### src/rtl/config_serial_tx.sv
// config_serial_tx
// Shifts a WIDTH-bit configuration word out LSB-first over the three-wire
// sen/sclk/sdata link. Afterwards it drops sen, which the receiver decodes as
// start-of-render. A short gap with busy held high follows each frame.
// Every output comes straight from a register, so the receiver's synchronizers
// never see combinational glitches.
module config_serial_tx #(
  parameter int WIDTH       = 52,
  parameter int HALF_PERIOD = 4
) (
  input  logic             clk,
  input  logic             reset,
  input  logic             start,
  input  logic [WIDTH-1:0] data,
  output logic             busy,
  output logic             done,
  output logic             sen,
  output logic             sclk,
  output logic             sdata
);

  // A single-cycle sclk phase would let the receiver's 3-flop synchronizer miss
  // a level, so such a configuration is refused at elaboration time.
  if (HALF_PERIOD < 2) begin : g_bad_half_period
    $error("config_serial_tx: HALF_PERIOD must be >= 2");
  end
  if (WIDTH < 1) begin : g_bad_width
    $error("config_serial_tx: WIDTH must be >= 1");
  end

  localparam int PH_W = (HALF_PERIOD > 1) ? $clog2(HALF_PERIOD) : 1;
  localparam int BC_W = $clog2(WIDTH + 1);

  localparam logic [PH_W-1:0] PH_LAST = PH_W'(HALF_PERIOD - 1);
  localparam logic [PH_W-1:0] PH_ONE  = PH_W'(1);
  localparam logic [BC_W-1:0] BC_LAST = BC_W'(WIDTH - 1);
  localparam logic [BC_W-1:0] BC_ONE  = BC_W'(1);

  localparam logic [2:0] ST_IDLE  = 3'd0;
  localparam logic [2:0] ST_LOW   = 3'd1;
  localparam logic [2:0] ST_HIGH  = 3'd2;
  localparam logic [2:0] ST_TRAIL = 3'd3;
  localparam logic [2:0] ST_GAP   = 3'd4;

  logic [2:0]       state_reg, state_next;
  logic [PH_W-1:0]  ph_reg, ph_next;
  logic [BC_W-1:0]  bc_reg, bc_next;
  logic [WIDTH-1:0] sr_reg, sr_next;
  logic             busy_reg, busy_next;
  logic             done_reg, done_next;
  logic             sen_reg, sen_next;
  logic             sclk_reg, sclk_next;
  logic             sdata_reg, sdata_next;

  logic             phase_end;
  logic [WIDTH-1:0] sr_shift;

  // The phase counter marks the last cycle of every sclk half period.
  assign phase_end = (ph_reg == PH_LAST);
  // The shift register moves right, so its LSB is always the next bit to send.
  assign sr_shift  = sr_reg >> 1;

  // Next-state and next-output logic. Outputs are computed one cycle ahead so
  // that they appear together with the matching state.
  always_comb begin
    state_next = state_reg;
    ph_next    = ph_reg;
    bc_next    = bc_reg;
    sr_next    = sr_reg;
    busy_next  = busy_reg;
    done_next  = 1'b0;
    sen_next   = sen_reg;
    sclk_next  = sclk_reg;
    sdata_next = sdata_reg;

    case (state_reg)
      ST_IDLE: begin
        // The word is captured only here. Later changes on data, and starts
        // that arrive while busy, have no effect.
        if (start) begin
          state_next = ST_LOW;
          sr_next    = data;
          bc_next    = '0;
          ph_next    = '0;
          busy_next  = 1'b1;
          sen_next   = 1'b1;
          sclk_next  = 1'b0;
          sdata_next = data[0];
        end
      end

      ST_LOW: begin
        if (phase_end) begin
          ph_next    = '0;
          state_next = ST_HIGH;
          sclk_next  = 1'b1;
        end else begin
          ph_next = ph_reg + PH_ONE;
        end
      end

      ST_HIGH: begin
        // sdata stays untouched for the whole high phase. It changes only
        // together with sclk falling, when LOW is entered again.
        if (phase_end) begin
          ph_next   = '0;
          sr_next   = sr_shift;
          bc_next   = bc_reg + BC_ONE;
          sclk_next = 1'b0;
          if (bc_reg == BC_LAST) begin
            state_next = ST_TRAIL;
            sdata_next = 1'b0;
          end else begin
            state_next = ST_LOW;
            sdata_next = sr_shift[0];
          end
        end else begin
          ph_next = ph_reg + PH_ONE;
        end
      end

      ST_TRAIL: begin
        // The falling edge of sen is the receiver's start-of-render, and
        // done marks that same cycle.
        if (phase_end) begin
          ph_next    = '0;
          state_next = ST_GAP;
          sen_next   = 1'b0;
          done_next  = 1'b1;
        end else begin
          ph_next = ph_reg + PH_ONE;
        end
      end

      ST_GAP: begin
        if (phase_end) begin
          ph_next    = '0;
          state_next = ST_IDLE;
          busy_next  = 1'b0;
        end else begin
          ph_next = ph_reg + PH_ONE;
        end
      end

      default: begin
        state_next = ST_IDLE;
        ph_next    = '0;
        bc_next    = '0;
        busy_next  = 1'b0;
        sen_next   = 1'b0;
        sclk_next  = 1'b0;
        sdata_next = 1'b0;
      end
    endcase
  end

  // State and output registers. Reset wins over a simultaneous start and
  // discards any frame that is in flight.
  always_ff @(posedge clk) begin
    if (reset) begin
      state_reg <= ST_IDLE;
      ph_reg    <= '0;
      bc_reg    <= '0;
      sr_reg    <= '0;
      busy_reg  <= 1'b0;
      done_reg  <= 1'b0;
      sen_reg   <= 1'b0;
      sclk_reg  <= 1'b0;
      sdata_reg <= 1'b0;
    end else begin
      state_reg <= state_next;
      ph_reg    <= ph_next;
      bc_reg    <= bc_next;
      sr_reg    <= sr_next;
      busy_reg  <= busy_next;
      done_reg  <= done_next;
      sen_reg   <= sen_next;
      sclk_reg  <= sclk_next;
      sdata_reg <= sdata_next;
    end
  end

  assign busy  = busy_reg;
  assign done  = done_reg;
  assign sen   = sen_reg;
  assign sclk  = sclk_reg;
  assign sdata = sdata_reg;

endmodule

### config.mk
export PLATFORM = ihp-sg13g2
export DESIGN_NAME = config_serial_tx
export DESIGN_NICKNAME = d
export VERILOG_FILES = /design/src/rtl/config_serial_tx.sv
export SDC_FILE = /design/constraint.sdc
export NUM_CORES = 1
export LEC_CHECK = 0
export BUFFER_PORTS_ARGS = -buffer_cell sg13g2_buf_2
export CORE_ASPECT_RATIO = 1.25
export CORE_UTILIZATION = 45
export CTS_BUF_LIST = sg13g2_buf_16
export DETAILED_ROUTE_END_ITERATION = 10
export PLACE_DENSITY_LB_ADDON = 0.25
export SYNTH_ARGS = -nofsm -noshare
export SYNTH_HDL_FRONTEND = slang
export SYNTH_SLANG_ARGS = --single-unit
### constraint.sdc
create_clock -name clk -period 0.9 [get_ports clk]
set_input_delay 0.09 -clock clk [delete_from_list [all_inputs] [get_ports clk]]
set_output_delay 0.09 -clock clk [all_outputs]
set_load 0.03 [all_outputs]
**Word level (Yosys, flattened, before mapping)**

Index checks and enable logic that the tools add are counted.

- Register bits after elaboration: 68
- Output and inout bits: 5
- Logic and storage cells: 69

- Add/subtract/negate cells: 2
- Equality and inequality tests: 11
- Multiplexer cells: 28
- Bitwise logic cells: 5
- Reductions and logical operators: 14

Operators with widths:

| kind | number |
|---|---|
| $mux W52 | 2 |
| $pmux W52 S2 | 1 |
| $pmux W6 S3 | 1 |
| $mux W3 | 5 |
| $pmux W3 S5 | 1 |
| $mux W6 | 2 |
| $reduce_and A3 Y1 | 4 |
| $ne A2 B2 Y1 const B | 5 |
| $pmux W1 S3 | 3 |
| $reduce_or A3 Y1 | 3 |
| $mux W1 | 8 |
| $add A6 B1 Y6 const B | 1 |
| $eq A3 B2 Y1 const B | 2 |
| $eq A6 B6 Y1 const B | 1 |
| $mux W2 | 3 |
| $not A1 Y1 | 5 |
| $reduce_and A5 Y1 | 1 |
| $pmux W1 S4 | 1 |
| $pmux W2 S2 | 1 |
| $reduce_and A4 Y1 | 1 |
| $reduce_or A2 Y1 | 2 |
| $reduce_or A4 Y1 | 1 |
| $eq A3 B1 Y1 const B | 1 |
| $eq A3 B3 Y1 const B | 1 |
| 4 further kinds | 4 |

**Logic depth before layout (Yosys ltp)**

Gate-level depths: netlist (run 1).

- Depth in word-level cells: 4
- Mapped depth: 6
- Mapped depth without buffers: 4

**Worst setup path before layout (run 1)**

No wires, ideal clock.

- Path type: reg2reg
- Start: register state_reg[1]
- End: register sr_reg[10]
- Setup time: 0.132 ns
- Arrival: 0.828 ns
- Required time: 0.768 ns
- Path slack: -0.060 ns
- Stages on the path, launching flop included: 6
- Buffers on the path: 2
- Path through: dfrbpq_1 > buf_8 > nand3_1 > a21oi_2 > buf_8 > a221oi_1

- Cells in the longest elaborated chain, start to end: 3
- Elaborated cells on any way between the ends: 7

Ends and longest elaborated chain:

| element | RTL line | source |
|---|---|---|
| start: declaration | 45 | `logic [2:0] state_reg, state_next;` |
| start signal: assignment | 171 | `state_reg <= state_next;` |
| $eq A3 B2 Y1 / $logic_not A3 Y1 (equally long branches) | 76 | `case (state_reg)` |
| $ne A2 B2 Y1 (no source line) / $reduce_bool A2 Y1 (equally long branches) | - |  |
| $reduce_and A3 Y1 (no source line) | - |  |
| end signal: assignment | 174 | `sr_reg <= sr_next;` |
| end: declaration | 48 | `logic [WIDTH-1:0] sr_reg, sr_next;` |

Several ways; a longest one is shown, not always the timed one.
A chain may end at the register's enable or synchronous reset.

**Final worst setup path (run 1)**

- Start: register state_reg[2]
- End: register sr_reg[27]

Same word-level chain as after synthesis.

==> key figures, run 1 <==
Global routing
  • Antenna violations before repair: 0
  • First-pass GRT wire length: roughly 26000 um
  • Total global routing track utilization: 0.0858
  • Maximum number of pins on one net before global-route repair: 17
  • Via count of the first global-routing pass: between 4k and 5k
  • Most crowded layer after global routing: Metal2
  • Metal4 global-route usage: 0.00421
  • Metal2 layer usage reported by global route: 0.236
  • Metal3 global-route usage: 0.117
  • Remaining Overflow, GRT: 0

Final layout
  • Most common cell after layout, fill and taps aside: sg13g2_buf_2
  • Final antenna diode count: 0
  • Commonest non-fill, non-tap cells in the layout: sg13g2_buf_2, sg13g2_tiehi, sg13g2_nor2_1
  • Filler cell count: approximately 680
  • Share of post-route cells with drive strength above 1: 0.328
  • Area grow syn2layout: 47.6%
  • Net count, final: 698
  • Count of non-filler cells in the finished layout: 656
  • Largest register FFs: slightly above 50

Clock tree
  • Number of buffers added to fix hold violations after cts: 0
  • TritonCTS clock tree: done
  • Sink count of the clock tree: 67
  • Insertion delay to the later sink of the worst-skew pair: roughly 220 ps
  • H-tree levels: 4
  • Number of clock buffers inserted by TritonCTS: 17
  • Clock root buffer: sg13g2_buf_16
  • Worst-path clk slew: roughly 20 ps
  • CTS Buffer Depth: 2

Logic synthesis
  • Dominant cell type by area after synthesis: sg13g2_dfrbpq_1
  • Distinct cells, synth: 32
  • Flops & latches, synth: 67
  • Share of the synthesized area in the top cell type: 0.460
  • Average size of a mapped cell: ~17 sq um
  • Number of synthesis warnings: 1
  • Mux contribution to synthesized area: 0.00508
  • Post-synth design cell area: approximately 0.0071 sq mm
  • Xor-xnor portion of the synthesized cell area: 0.00407
  • Simple logic cell fraction of the synthesized area: 0.226
  • Share of synthesized area occupied by flip-flops and latches: 0.460
  • Synthesized-area fraction occupied by ao, oa, aoi and oai cells: 0.204
  • Largest family of logic cells by synthesized area: simple AND/OR/NAND/NOR gates
  • Synth area leaders: sg13g2_dfrbpq_1, sg13g2_a221oi_1, sg13g2_and3_1
  • Mapped Cells: between 400 and 500

Placement
  • Cell Count Post-Placement: 608
  • Port Buffer Count: a little under 60
  • Final HPWL DP: 11300 um
  • Worst-case setup slack after placement: -206 ps
  • Final estimated routing congestion in global placement: 0.472

Outcome
  • Status: finished with violations
  • Violations in the final reports: max-fanout violations, negative setup slack

Floorplan
  • Vertical die dimension: 176 um
  • Area of the core: around 0.015 sq mm
  • Tap cell count: 0
  • Std cell rows: 36
  • Floorplan die area: between 0.02 and 0.03 sq mm
  • Effective utilization at floorplan: 0.467
  • Die span in x: roughly 150 um
  • Number of placed I/O pins: 60

Routing
  • First drt pass iteration count: 4
  • Routed Wire Length: roughly 16000 um
  • Number of DRC markers after the initial detailed-route iteration: around 260
  • Detail-routed via count per cell: between 5 and 6
  • Avg WL per Cell: between 20 and 25 um
  • ANT nets after route: 0
  • Post-detailed-route DRC marker count: 0
  • Count of vias placed by the detailed router: about 3.9k

Setup path
  • WP data required: about 970 ps
  • Type of destination of the critical path: flip-flop
  • Kind of start point of the critical path: flip-flop
  • Classification of the worst setup path: reg2reg
  • Max FO, Critical Path: 8
  • Critical path arrival: 1140 ps

Power
  • Internal Power: 7.43 mW
  • Portion of total power attributed to combinational logic: 0.084
  • Power density normalized to cell area: 853 mW/mm^2
  • Psw: between 1.5 and 2 mW
  • Relative contribution of the clock network to total power: 0.433
  • Tot Pwr: 8.98 mW
  • IR Drop Worst-Case VDD: 9500 uV
  • Reported leakage power: roughly 400 nW
  • Sequential power share: 0.483
  • Fraction of power spent switching nets: 0.173

STA
  • Final Critical Period: approximately 1100 ps
  • Headroom to the max-slew limit: 0.906
  • Number of max-slew violations in the final report: 0
  • RSZ-0062 raised after global routing: true
  • Fin. Hold Viols: 0
  • Highest Clock Rate: 0.932 GHz
  • Setup violations, final: 61
  • Minimum hold slack: 58.5 ps
  • Final worst clock skew: slightly above 10 ps
  • Final worst-path cycle share: 1.19
  • Max-fanout violation count: 1
  • Worst Slack Setup Final: -173 ps
  • Pin slew with the least headroom to its limit: ~240 ps

Worst hold path
  • Hold WC Path Type: in2reg

Flow run
  • Number of maximum-capacitance constraint violations: 0
[routing by layer]
metal   wire [um]  part of all wire
Metal4        863             0.054
Metal5          0                 0
Metal2       8990              0.57
Metal3       6050              0.38
[power groups by stage]
stage          clock network (mW)  logic (mW)  registers (mW)
5_1_grt                      4.08       0.832            4.35
6_report                     3.89       0.758            4.34
3_3_place_gp                    0       0.653            4.35
4_1_cts                      3.93       0.714            4.33
2_1_floorplan                   0       0.361            4.35
3_5_place_dp                    0       0.669            4.36
[through the flow]
step | util | cell area [sq um] | setup TNS, ps
CTS | 0.672 | 10300 | -5690
global route | 0.689 | 10500 | -11800
global placement | 0.577 | 8820 | -6320
floorplan | - | 7620 | -2640
finish | 0.689 | 10500 | -7280
detailed placement | 0.577 | 8820 | -8230
[synthesized netlist by cell type (all sizes together)]
master,instances
or2,5
a22oi,7
nand3,8
xnor2,1
dlygate4sd1,1
dlygate4sd2,4
nand4,3
nor3,3
a221oi,50
a21o,3
buf,39
dfrbpq,67
mux2,2
a21oi,56
tiehi,1
nor4,6
and3,53
nand2,7
nor2b,6
inv,6
nor2,68
nand2b,4
o21ai,11
and2,6
xor2,1
[worst max-delay path, cell delays in order, from the launching register on]
cell and delay [ps]:
sg13g2_dfrbpq_2 220, sg13g2_buf_1 110, sg13g2_or2_1 110, sg13g2_a21oi_2 60
sg13g2_buf_8 110, sg13g2_buf_2 80, sg13g2_buf_8 80, sg13g2_a221oi_1 150
[final timing paths]
check,from,end,slack [ps],cells after the start
worst max-delay path,state_reg[2]$_SDFFE_PP0P_,sr_reg[27]$_SDFFE_PP0P_,-170,7
worst max register to register,state_reg[2]$_SDFFE_PP0P_,sr_reg[27]$_SDFFE_PP0P_,-170,7
worst min-delay path,data[51],sr_reg[51]$_SDFFE_PP0P_,60,3
worst min register to register,sclk$_SDFFE_PP0P_,sclk$_SDFFE_PP0P_,290,2
[repair_timing]
item / in CTS / in global routing
pin swaps: 64 / 21
gates cloned: 0 / 0
gates resized for setup: 81 / 28
setup buffers: 9 / 8
endpoints found under the setup margin: 66 / 67
[area by class of cell]
cell class / count / area, sq um / area share
Sequential cell: 67 / 3290 / 0.312
Inverter: 6 / 34.5 / 0.00327
Timing Repair Buffer: 184 / 2450 / 0.233
Tie cell: 67 / 486 / 0.0461
Clock buffer: 17 / 771 / 0.0732
Multi-Input combinational cell: 300 / 3420 / 0.325
Clock inverter: 15 / 81.6 / 0.00775
[logic make-up after synthesis]
group | Yosys count
simple gates | 169
compound gates | 127
flops | 67
buf+inv | 50
xor+xnor | 2
mux | 2
other cells | 1
Note: power is estimated with default switching activity, not from simulation.
==> run 2: changes to the inputs <==
--- a/config.mk
+++ b/config.mk
@@ -10,6 +10,8 @@
 export CORE_UTILIZATION = 45
 export CTS_BUF_LIST = sg13g2_buf_16
 export DETAILED_ROUTE_END_ITERATION = 10
+export GPL_TIMING_DRIVEN = 0
+export HOLD_SLACK_MARGIN = 0.15
 export PLACE_DENSITY_LB_ADDON = 0.25
 export SYNTH_ARGS = -nofsm -noshare
 export SYNTH_HDL_FRONTEND = slang
==> key figures, run 2 (same netlist as run 1, synthesis figures left out) <==
Setup path
  • Max FO, Critical Path: 8 (unchanged)
  • Cell breakdown of the critical path: nor2b_2, buf_1, buf_2, nand2_2, buf_8, buf_16, buf_16, a21oi_2, a221oi_1 (was buf_1, or2_1, a21oi_2, buf_8, buf_2, buf_8, a221oi_1)
  • CP top delay family: buffers and inverters (unchanged)
  • Kind of start point of the critical path: flip-flop (unchanged)
  • Type of destination of the critical path: flip-flop (unchanged)
  • Logic depth of the worst setup path including buffers: 9 (was 7)
  • Most used cell along the critical path: sg13g2_buf_16 (was sg13g2_buf_8)
  • Crit path max-delay cell type: sg13g2_dfrbpq_2 (unchanged)
  • Buffer and inverter count on the worst path: 5 (was 4)
  • Slowest stage delay, CP: 190 ps (was 220 ps)
  • Classification of the worst setup path: reg2reg (unchanged)
  • WP data required: 980 ps (was 970 ps)
  • Reg2Reg Depth: 9 (was 7)
  • Critical path arrival: 1240 ps (was 1140 ps)

Final layout
  • Commonest non-fill, non-tap cells in the layout: sg13g2_buf_2, sg13g2_tiehi, sg13g2_nor2_1 (unchanged)
  • Most common cell after layout, fill and taps aside: sg13g2_buf_2 (unchanged)
  • Share of post-route cells with drive strength above 1: 0.350 (was 0.328)
  • Count of non-filler cells in the finished layout: 708 (was 656)
  • Largest register FFs: 51 (unchanged)
  • End-of-flow core utilization: 0.799 (was 0.689)
  • Final antenna diode count: 0 (unchanged)
  • Fin area: 0.0122 sq mm (was 0.0105 sq mm)
  • Area grow syn2layout: 71.0% (was 47.6%)
  • Net count, final: 752 (was 698)

STA
  • Pin slew with the least headroom to its limit: 206 ps (was 235 ps)
  • Fin. Hold Viols: 0 (unchanged)
  • Final Critical Period: 1160 ps (was 1070 ps)
  • Number of max-slew violations in the final report: 0 (unchanged)
  • Max-fanout violation count: 1 (unchanged)
  • Worst Slack Setup Final: -257 ps (was -173 ps)
  • RSZ-0062 raised after global routing: true (unchanged)
  • Final worst-path cycle share: 1.29 (was 1.19)
  • Headroom to the max-slew limit: 0.918 (was 0.906)
  • Final worst clock skew: 7.04 ps (was 10.1 ps)
  • Minimum hold slack: 186 ps (was 58.5 ps)
  • Highest Clock Rate: 0.864 GHz (was 0.932 GHz)
  • Setup violations, final: 65 (was 61)

Flow run
  • Number of maximum-capacitance constraint violations: 0 (unchanged)

Routing
  • Detail-routed via count per cell: 6.37 (was 5.98)
  • Count of vias placed by the detailed router: 4508 (was 3921)
  • Avg WL per Cell: 28.2 um (was 24.2 um)
  • First drt pass iteration count: 4 (unchanged)
  • ANT nets after route: 0 (unchanged)
  • Routed wire length on Metal3: 7410 um (was 6050 um)
  • Number of DRC markers after the initial detailed-route iteration: 336 (was 255)
  • Post-detailed-route DRC marker count: 0 (unchanged)
  • Highest signal layer in the routed design: Metal4 (unchanged)
  • Routed Wire Length: 20000 um (was 15900 um)
  • Detailed-routed wire length on Metal4: 1210 um (was 863 um)
  • DRT Metal2 WL: 11400 um (was 8990 um)

Floorplan
  • Tap cell count: 0 (unchanged)
  • Area of the core: 0.0153 sq mm (unchanged)
  • Number of placed I/O pins: 60 (unchanged)
  • Effective utilization at floorplan: 0.467 (unchanged)
  • Std cell rows: 36 (unchanged)
  • Vertical die dimension: 176 um (unchanged)
  • Floorplan die area: 0.0260 sq mm (unchanged)
  • Die span in x: 148 um (unchanged)

Outcome
  • Status: finished with violations (unchanged)
  • Violations in the final reports: max-fanout violations, negative setup slack (unchanged)

Power
  • Reported leakage power: 348 nW (was 395 nW)
  • Sequential power share: 0.467 (was 0.483)
  • Power density normalized to cell area: 761 mW/mm^2 (was 853 mW/mm^2)
  • Relative contribution of the clock network to total power: 0.420 (was 0.433)
  • Psw: 1.66 mW (was 1.56 mW)
  • Internal Power: 7.64 mW (was 7.43 mW)
  • Portion of total power attributed to combinational logic: 0.113 (was 0.084)
  • IR Drop Worst-Case VDD: 7610 uV (was 9500 uV)
  • Fraction of power spent switching nets: 0.178 (was 0.173)

Placement
  • Standard cell area after detailed placement: 0.00847 sq mm (was 0.00882 sq mm)
  • Final estimated routing congestion in global placement: 0.474 (was 0.472)
  • Port Buffer Count: 59 (unchanged)
  • Worst-case setup slack after placement: -636 ps (was -206 ps)
  • Cell Count Post-Placement: 586 (was 608)
  • Final HPWL DP: 11400 um (was 11300 um)

Global routing
  • Via count of the first global-routing pass: 4303 (was 4059)
  • Remaining Overflow, GRT: 0 (unchanged)
  • Maximum number of pins on one net before global-route repair: 17 (unchanged)
  • First-pass GRT wire length: 28700 um (was 25600 um)
  • Total global routing track utilization: 0.0971 (was 0.0858)
  • Antenna violations before repair: 0 (unchanged)

Worst hold path
  • Cell depth of the worst min-delay path: 4 (was 3)
  • Hold WC Path Type: in2reg (unchanged)

Clock tree
  • Number of clock buffers inserted by TritonCTS: 17 (unchanged)
  • Sink count of the clock tree: 67 (unchanged)
  • H-tree levels: 4 (unchanged)
  • Clock root buffer: sg13g2_buf_16 (unchanged)
  • TritonCTS clock tree: done (unchanged)
  • CTS Buffer Depth: 2 (unchanged)
  • Insertion delay to the later sink of the worst-skew pair: 220 ps (about the same)
  • Worst-path clk slew: 20 ps (about the same)
[run 2: repair_timing]
action / in CTS / in global routing
hold buffers: 51 / 0
pin swaps: 81 / 84
setup endpoints to repair: 67 / 67
gates resized for setup: 148 / 88
endpoints found under the hold margin: 51 / 0
setup buffers: 34 / 11
[run 2: final cells by class]
class / instances / area [sq um]
multi-input combinational: 300 / 3480
sequential: 67 / 3290
fill: 514 / 3080
timing repair buffer: 196 / 3060
buffer: 42 / 1010
clock buffer: 17 / 771
tie: 67 / 486
clock inverter: 13 / 70.8
inverter: 6 / 36.3
[run 2: power groups by stage]
stage	Sequential (mW)	Combinational, mW	Clock, mW
finish	4.34	1.05	3.91
global route	4.35	1.12	4.08
CTS	4.33	0.897	3.93
detailed placement	4.36	0.585	0
global placement	4.35	0.540	0
floorplan	4.35	0.361	0
[run 2: worst paths after layout]
check	startpoint	slack (ps)	end
worst max-delay path	state_reg[1]$_SDFFE_PP0P_	-260	sr_reg[25]$_SDFFE_PP0P_
worst min-delay path	start	190	ph_reg[1]$_SDFFE_PP0P_
worst max register to register	state_reg[1]$_SDFFE_PP0P_	-260	sr_reg[25]$_SDFFE_PP0P_
worst min register to register	sclk$_SDFFE_PP0P_	300	sclk$_SDFFE_PP0P_
[run 2: metrics by stage]
step	power (mW)	setup TNS (ps)
2_1_floorplan	4.71	-2640
3_3_place_gp	4.89	-10280
3_5_place_dp	4.94	-33460
4_1_cts	9.16	-8070
5_1_grt	9.55	-14250
6_report	9.30	-12110
[run 2: routing by layer]
| layer | vias up | global-route usage |
|---|---|---|
| Metal1 | 2113 | - |
| Metal2 | 2170 | 0.273 |
| Metal3 | 225 | 0.130 |
| Metal4 | 0 | 0.00193 |
| Metal5 | - | 0 |
[run 2: worst reg2reg max path: cells and delay by family (launching register included)]
family	cells	stage delay, ps
and+or+nand+nor	2	200
buffers and inverters	5	460
AOI/OAI and AO/OA	2	190
DFF	1	190
==> run 3: changes to the inputs <==
--- a/config.mk
+++ b/config.mk
@@ -7,6 +7,7 @@
 export LEC_CHECK = 0
 export BUFFER_PORTS_ARGS = -buffer_cell sg13g2_buf_2
 export CORE_ASPECT_RATIO = 1.25
+export CORE_MARGIN = 22
 export CORE_UTILIZATION = 45
 export CTS_BUF_LIST = sg13g2_buf_16
 export DETAILED_ROUTE_END_ITERATION = 10
==> key figures, run 3 (same netlist as run 1, synthesis figures left out) <==
Outcome
  • Status: finished with violations (unchanged)
  • Violations in the final reports: max-fanout violations, negative setup slack (unchanged)

Power
  • Tot Pwr: 9.20 mW (was 9.30 mW)
  • Internal Power: 7.62 mW (was 7.64 mW)
  • Psw: 1.58 mW (was 1.66 mW)
  • Power density normalized to cell area: 777 mW/mm^2 (was 761 mW/mm^2)
  • Reported leakage power: 383 nW (was 348 nW)
  • Relative contribution of the clock network to total power: 0.420 (about the same)
  • Fraction of power spent switching nets: 0.172 (was 0.178)
  • IR Drop Worst-Case VDD: 11000 uV (was 7610 uV)
  • Portion of total power attributed to combinational logic: 0.109 (was 0.113)
  • Sequential power share: 0.472 (was 0.467)

Placement
  • Standard cell area after detailed placement: 0.00847 sq mm (unchanged)
  • Final estimated routing congestion in global placement: 0.487 (was 0.474)
  • Final HPWL DP: 11900 um (was 11400 um)
  • Port Buffer Count: 59 (unchanged)

Final layout
  • Net count, final: 752 (unchanged)
  • Share of post-route cells with drive strength above 1: 0.305 (was 0.350)
  • Commonest non-fill, non-tap cells in the layout: sg13g2_buf_2, sg13g2_tiehi, sg13g2_nor2_1 (unchanged)
  • Most common cell after layout, fill and taps aside: sg13g2_buf_2 (unchanged)
  • Largest register FFs: 51 (unchanged)
  • Filler cell count: 612 (was 514)
  • Final antenna diode count: 0 (unchanged)
  • Fin area: 0.0118 sq mm (was 0.0122 sq mm)
  • Area grow syn2layout: 65.8% (was 71.0%)

STA
  • Final worst-path cycle share: 1.29 (about the same)
  • RSZ-0062 raised after global routing: true (unchanged)
  • Total Neg Setup Slack: -12090 ps (was -12110 ps)
  • Final worst clock skew: 11.5 ps (was 7.04 ps)
  • Worst Slack Setup Final: -259 ps (was -257 ps)
  • Max-fanout violation count: 1 (unchanged)
  • Fin. Hold Viols: 0 (unchanged)
  • Pin slew with the least headroom to its limit: 238 ps (was 206 ps)
  • Final Critical Period: 1160 ps (about the same)
  • Number of max-slew violations in the final report: 0 (unchanged)
  • Setup violations, final: 64 (was 65)
  • Headroom to the max-slew limit: 0.905 (was 0.918)
  • Highest Clock Rate: 0.863 GHz (was 0.864 GHz)

Global routing
  • Via count of the first global-routing pass: 4106 (was 4303)
  • Antenna violations before repair: 0 (unchanged)
  • First-pass GRT wire length: 27400 um (was 28700 um)
  • Remaining Overflow, GRT: 0 (unchanged)
  • Maximum number of pins on one net before global-route repair: 17 (unchanged)
  • Total global routing track utilization: 0.0841 (was 0.0971)

Floorplan
  • Die span in x: 157 um (was 148 um)
  • Effective utilization at floorplan: 0.454 (was 0.467)
  • Floorplan die area: 0.0289 sq mm (was 0.0260 sq mm)
  • Number of placed I/O pins: 60 (unchanged)
  • Vertical die dimension: 185 um (was 176 um)
  • Std cell rows: 37 (was 36)
  • Tap cell count: 0 (unchanged)
  • Area of the core: 0.0157 sq mm (was 0.0153 sq mm)

Clock tree
  • Worst-path clk slew: 20 ps (about the same)
  • TritonCTS clock tree: done (unchanged)
  • CTS Buffer Depth: 2 (unchanged)
  • Clock root buffer: sg13g2_buf_16 (unchanged)
  • Number of clock buffers inserted by TritonCTS: 17 (unchanged)
  • H-tree levels: 4 (unchanged)
  • Sink count of the clock tree: 67 (unchanged)
  • Insertion delay to the later sink of the worst-skew pair: 220 ps (about the same)

Setup path
  • WP data required: 970 ps (was 980 ps)
  • Max FO, Critical Path: 6 (was 8)
  • Critical path arrival: 1230 ps (was 1240 ps)
  • Classification of the worst setup path: reg2reg (unchanged)
  • Kind of start point of the critical path: flip-flop (unchanged)
  • Flop2flop setup slack: -260 ps (about the same)
  • Type of destination of the critical path: flip-flop (unchanged)

Routing
  • Detail-routed via count per cell: 5.99 (was 6.37)
  • ANT nets after route: 0 (unchanged)
  • Routed Wire Length: 18600 um (was 20000 um)
  • Number of DRC markers after the initial detailed-route iteration: 350 (was 336)
  • Count of vias placed by the detailed router: 4238 (was 4508)
  • Avg WL per Cell: 26.2 um (was 28.2 um)
  • First drt pass iteration count: 5 (was 4)
  • Post-detailed-route DRC marker count: 0 (unchanged)

Flow run
  • Number of maximum-capacitance constraint violations: 0 (unchanged)

Worst hold path
  • Hold WC Path Type: in2reg (unchanged)
[run 3: per-layer routing]
layer / global-route usage / wire length, um / up-vias
Metal1: - / - / 2114
Metal2: 0.238 / 10700 / 1940
Metal3: 0.112 / 6840 / 182
Metal4: 0.00175 / 995 / 2
Metal5: 0 / 4 / -
[run 3: stage by stage]
step,hold slack [ps],setup slack [ps],utilization,std cells
final,176,-259,0.753,708
after global routing,183,-344,0.753,708
after global placement,279,-206,0.519,543
after detailed placement,282,-651,0.539,586
after CTS,152,-200,0.721,693
after floorplan,204,-52.8,-,484
[run 3: path summary, 6_finish.rpt]
path                                           startpoint                      end  cells past startpoint
worst max-delay path            state_reg[1]$_SDFFE_PP0P_  sr_reg[36]$_SDFFE_PP0P_                      9
worst min register to register           sen$_SDFFE_PP0P_         sen$_SDFFE_PP0P_                      2
worst min-delay path                                start   ph_reg[1]$_SDFFE_PP0P_                      4
worst max register to register  state_reg[1]$_SDFFE_PP0P_  sr_reg[36]$_SDFFE_PP0P_                      9
[run 3: final cells by class]
class                   instances  area [sq um]  share of cell area
inverters                       6          36.3             0.00307
clock buffers                  17           771              0.0652
clock inverters                13          70.8             0.00598
plain buffers                  44           953              0.0805
repair buffers                194          2910               0.246
flip-flops and latches         67          3290               0.278
tie cells                      67           486              0.0411
multi-input cells             300          3320               0.280
[run 3: what timing repair did]
action,4_1_cts,5_1_grt
hold buffers,51,0
setup buffers,27,16
pin swaps,97,41
hold endpoints to repair,51,0
resized for setup,140,38
setup endpoints to repair,67,67
[run 3: power groups by stage]
stage / combinational (mW) / sequential, mW / clock, mW
floorplan: 0.361 / 4.35 / 0
global placement: 0.542 / 4.35 / 0
detailed placement: 0.586 / 4.36 / 0
CTS: 0.866 / 4.33 / 3.91
global route: 1.07 / 4.35 / 4.04
finish: 1.00 / 4.34 / 3.86
[run 3: critical path, stage by stage (launching register included)]
cell and delay (ps):
sg13g2_dfrbpq_2 190, sg13g2_nor2b_2 130, sg13g2_buf_8 90, sg13g2_buf_16 80, sg13g2_buf_16 70, sg13g2_buf_1 80
sg13g2_buf_8 80, sg13g2_and3_1 120, sg13g2_a21oi_2 40, sg13g2_a221oi_1 130
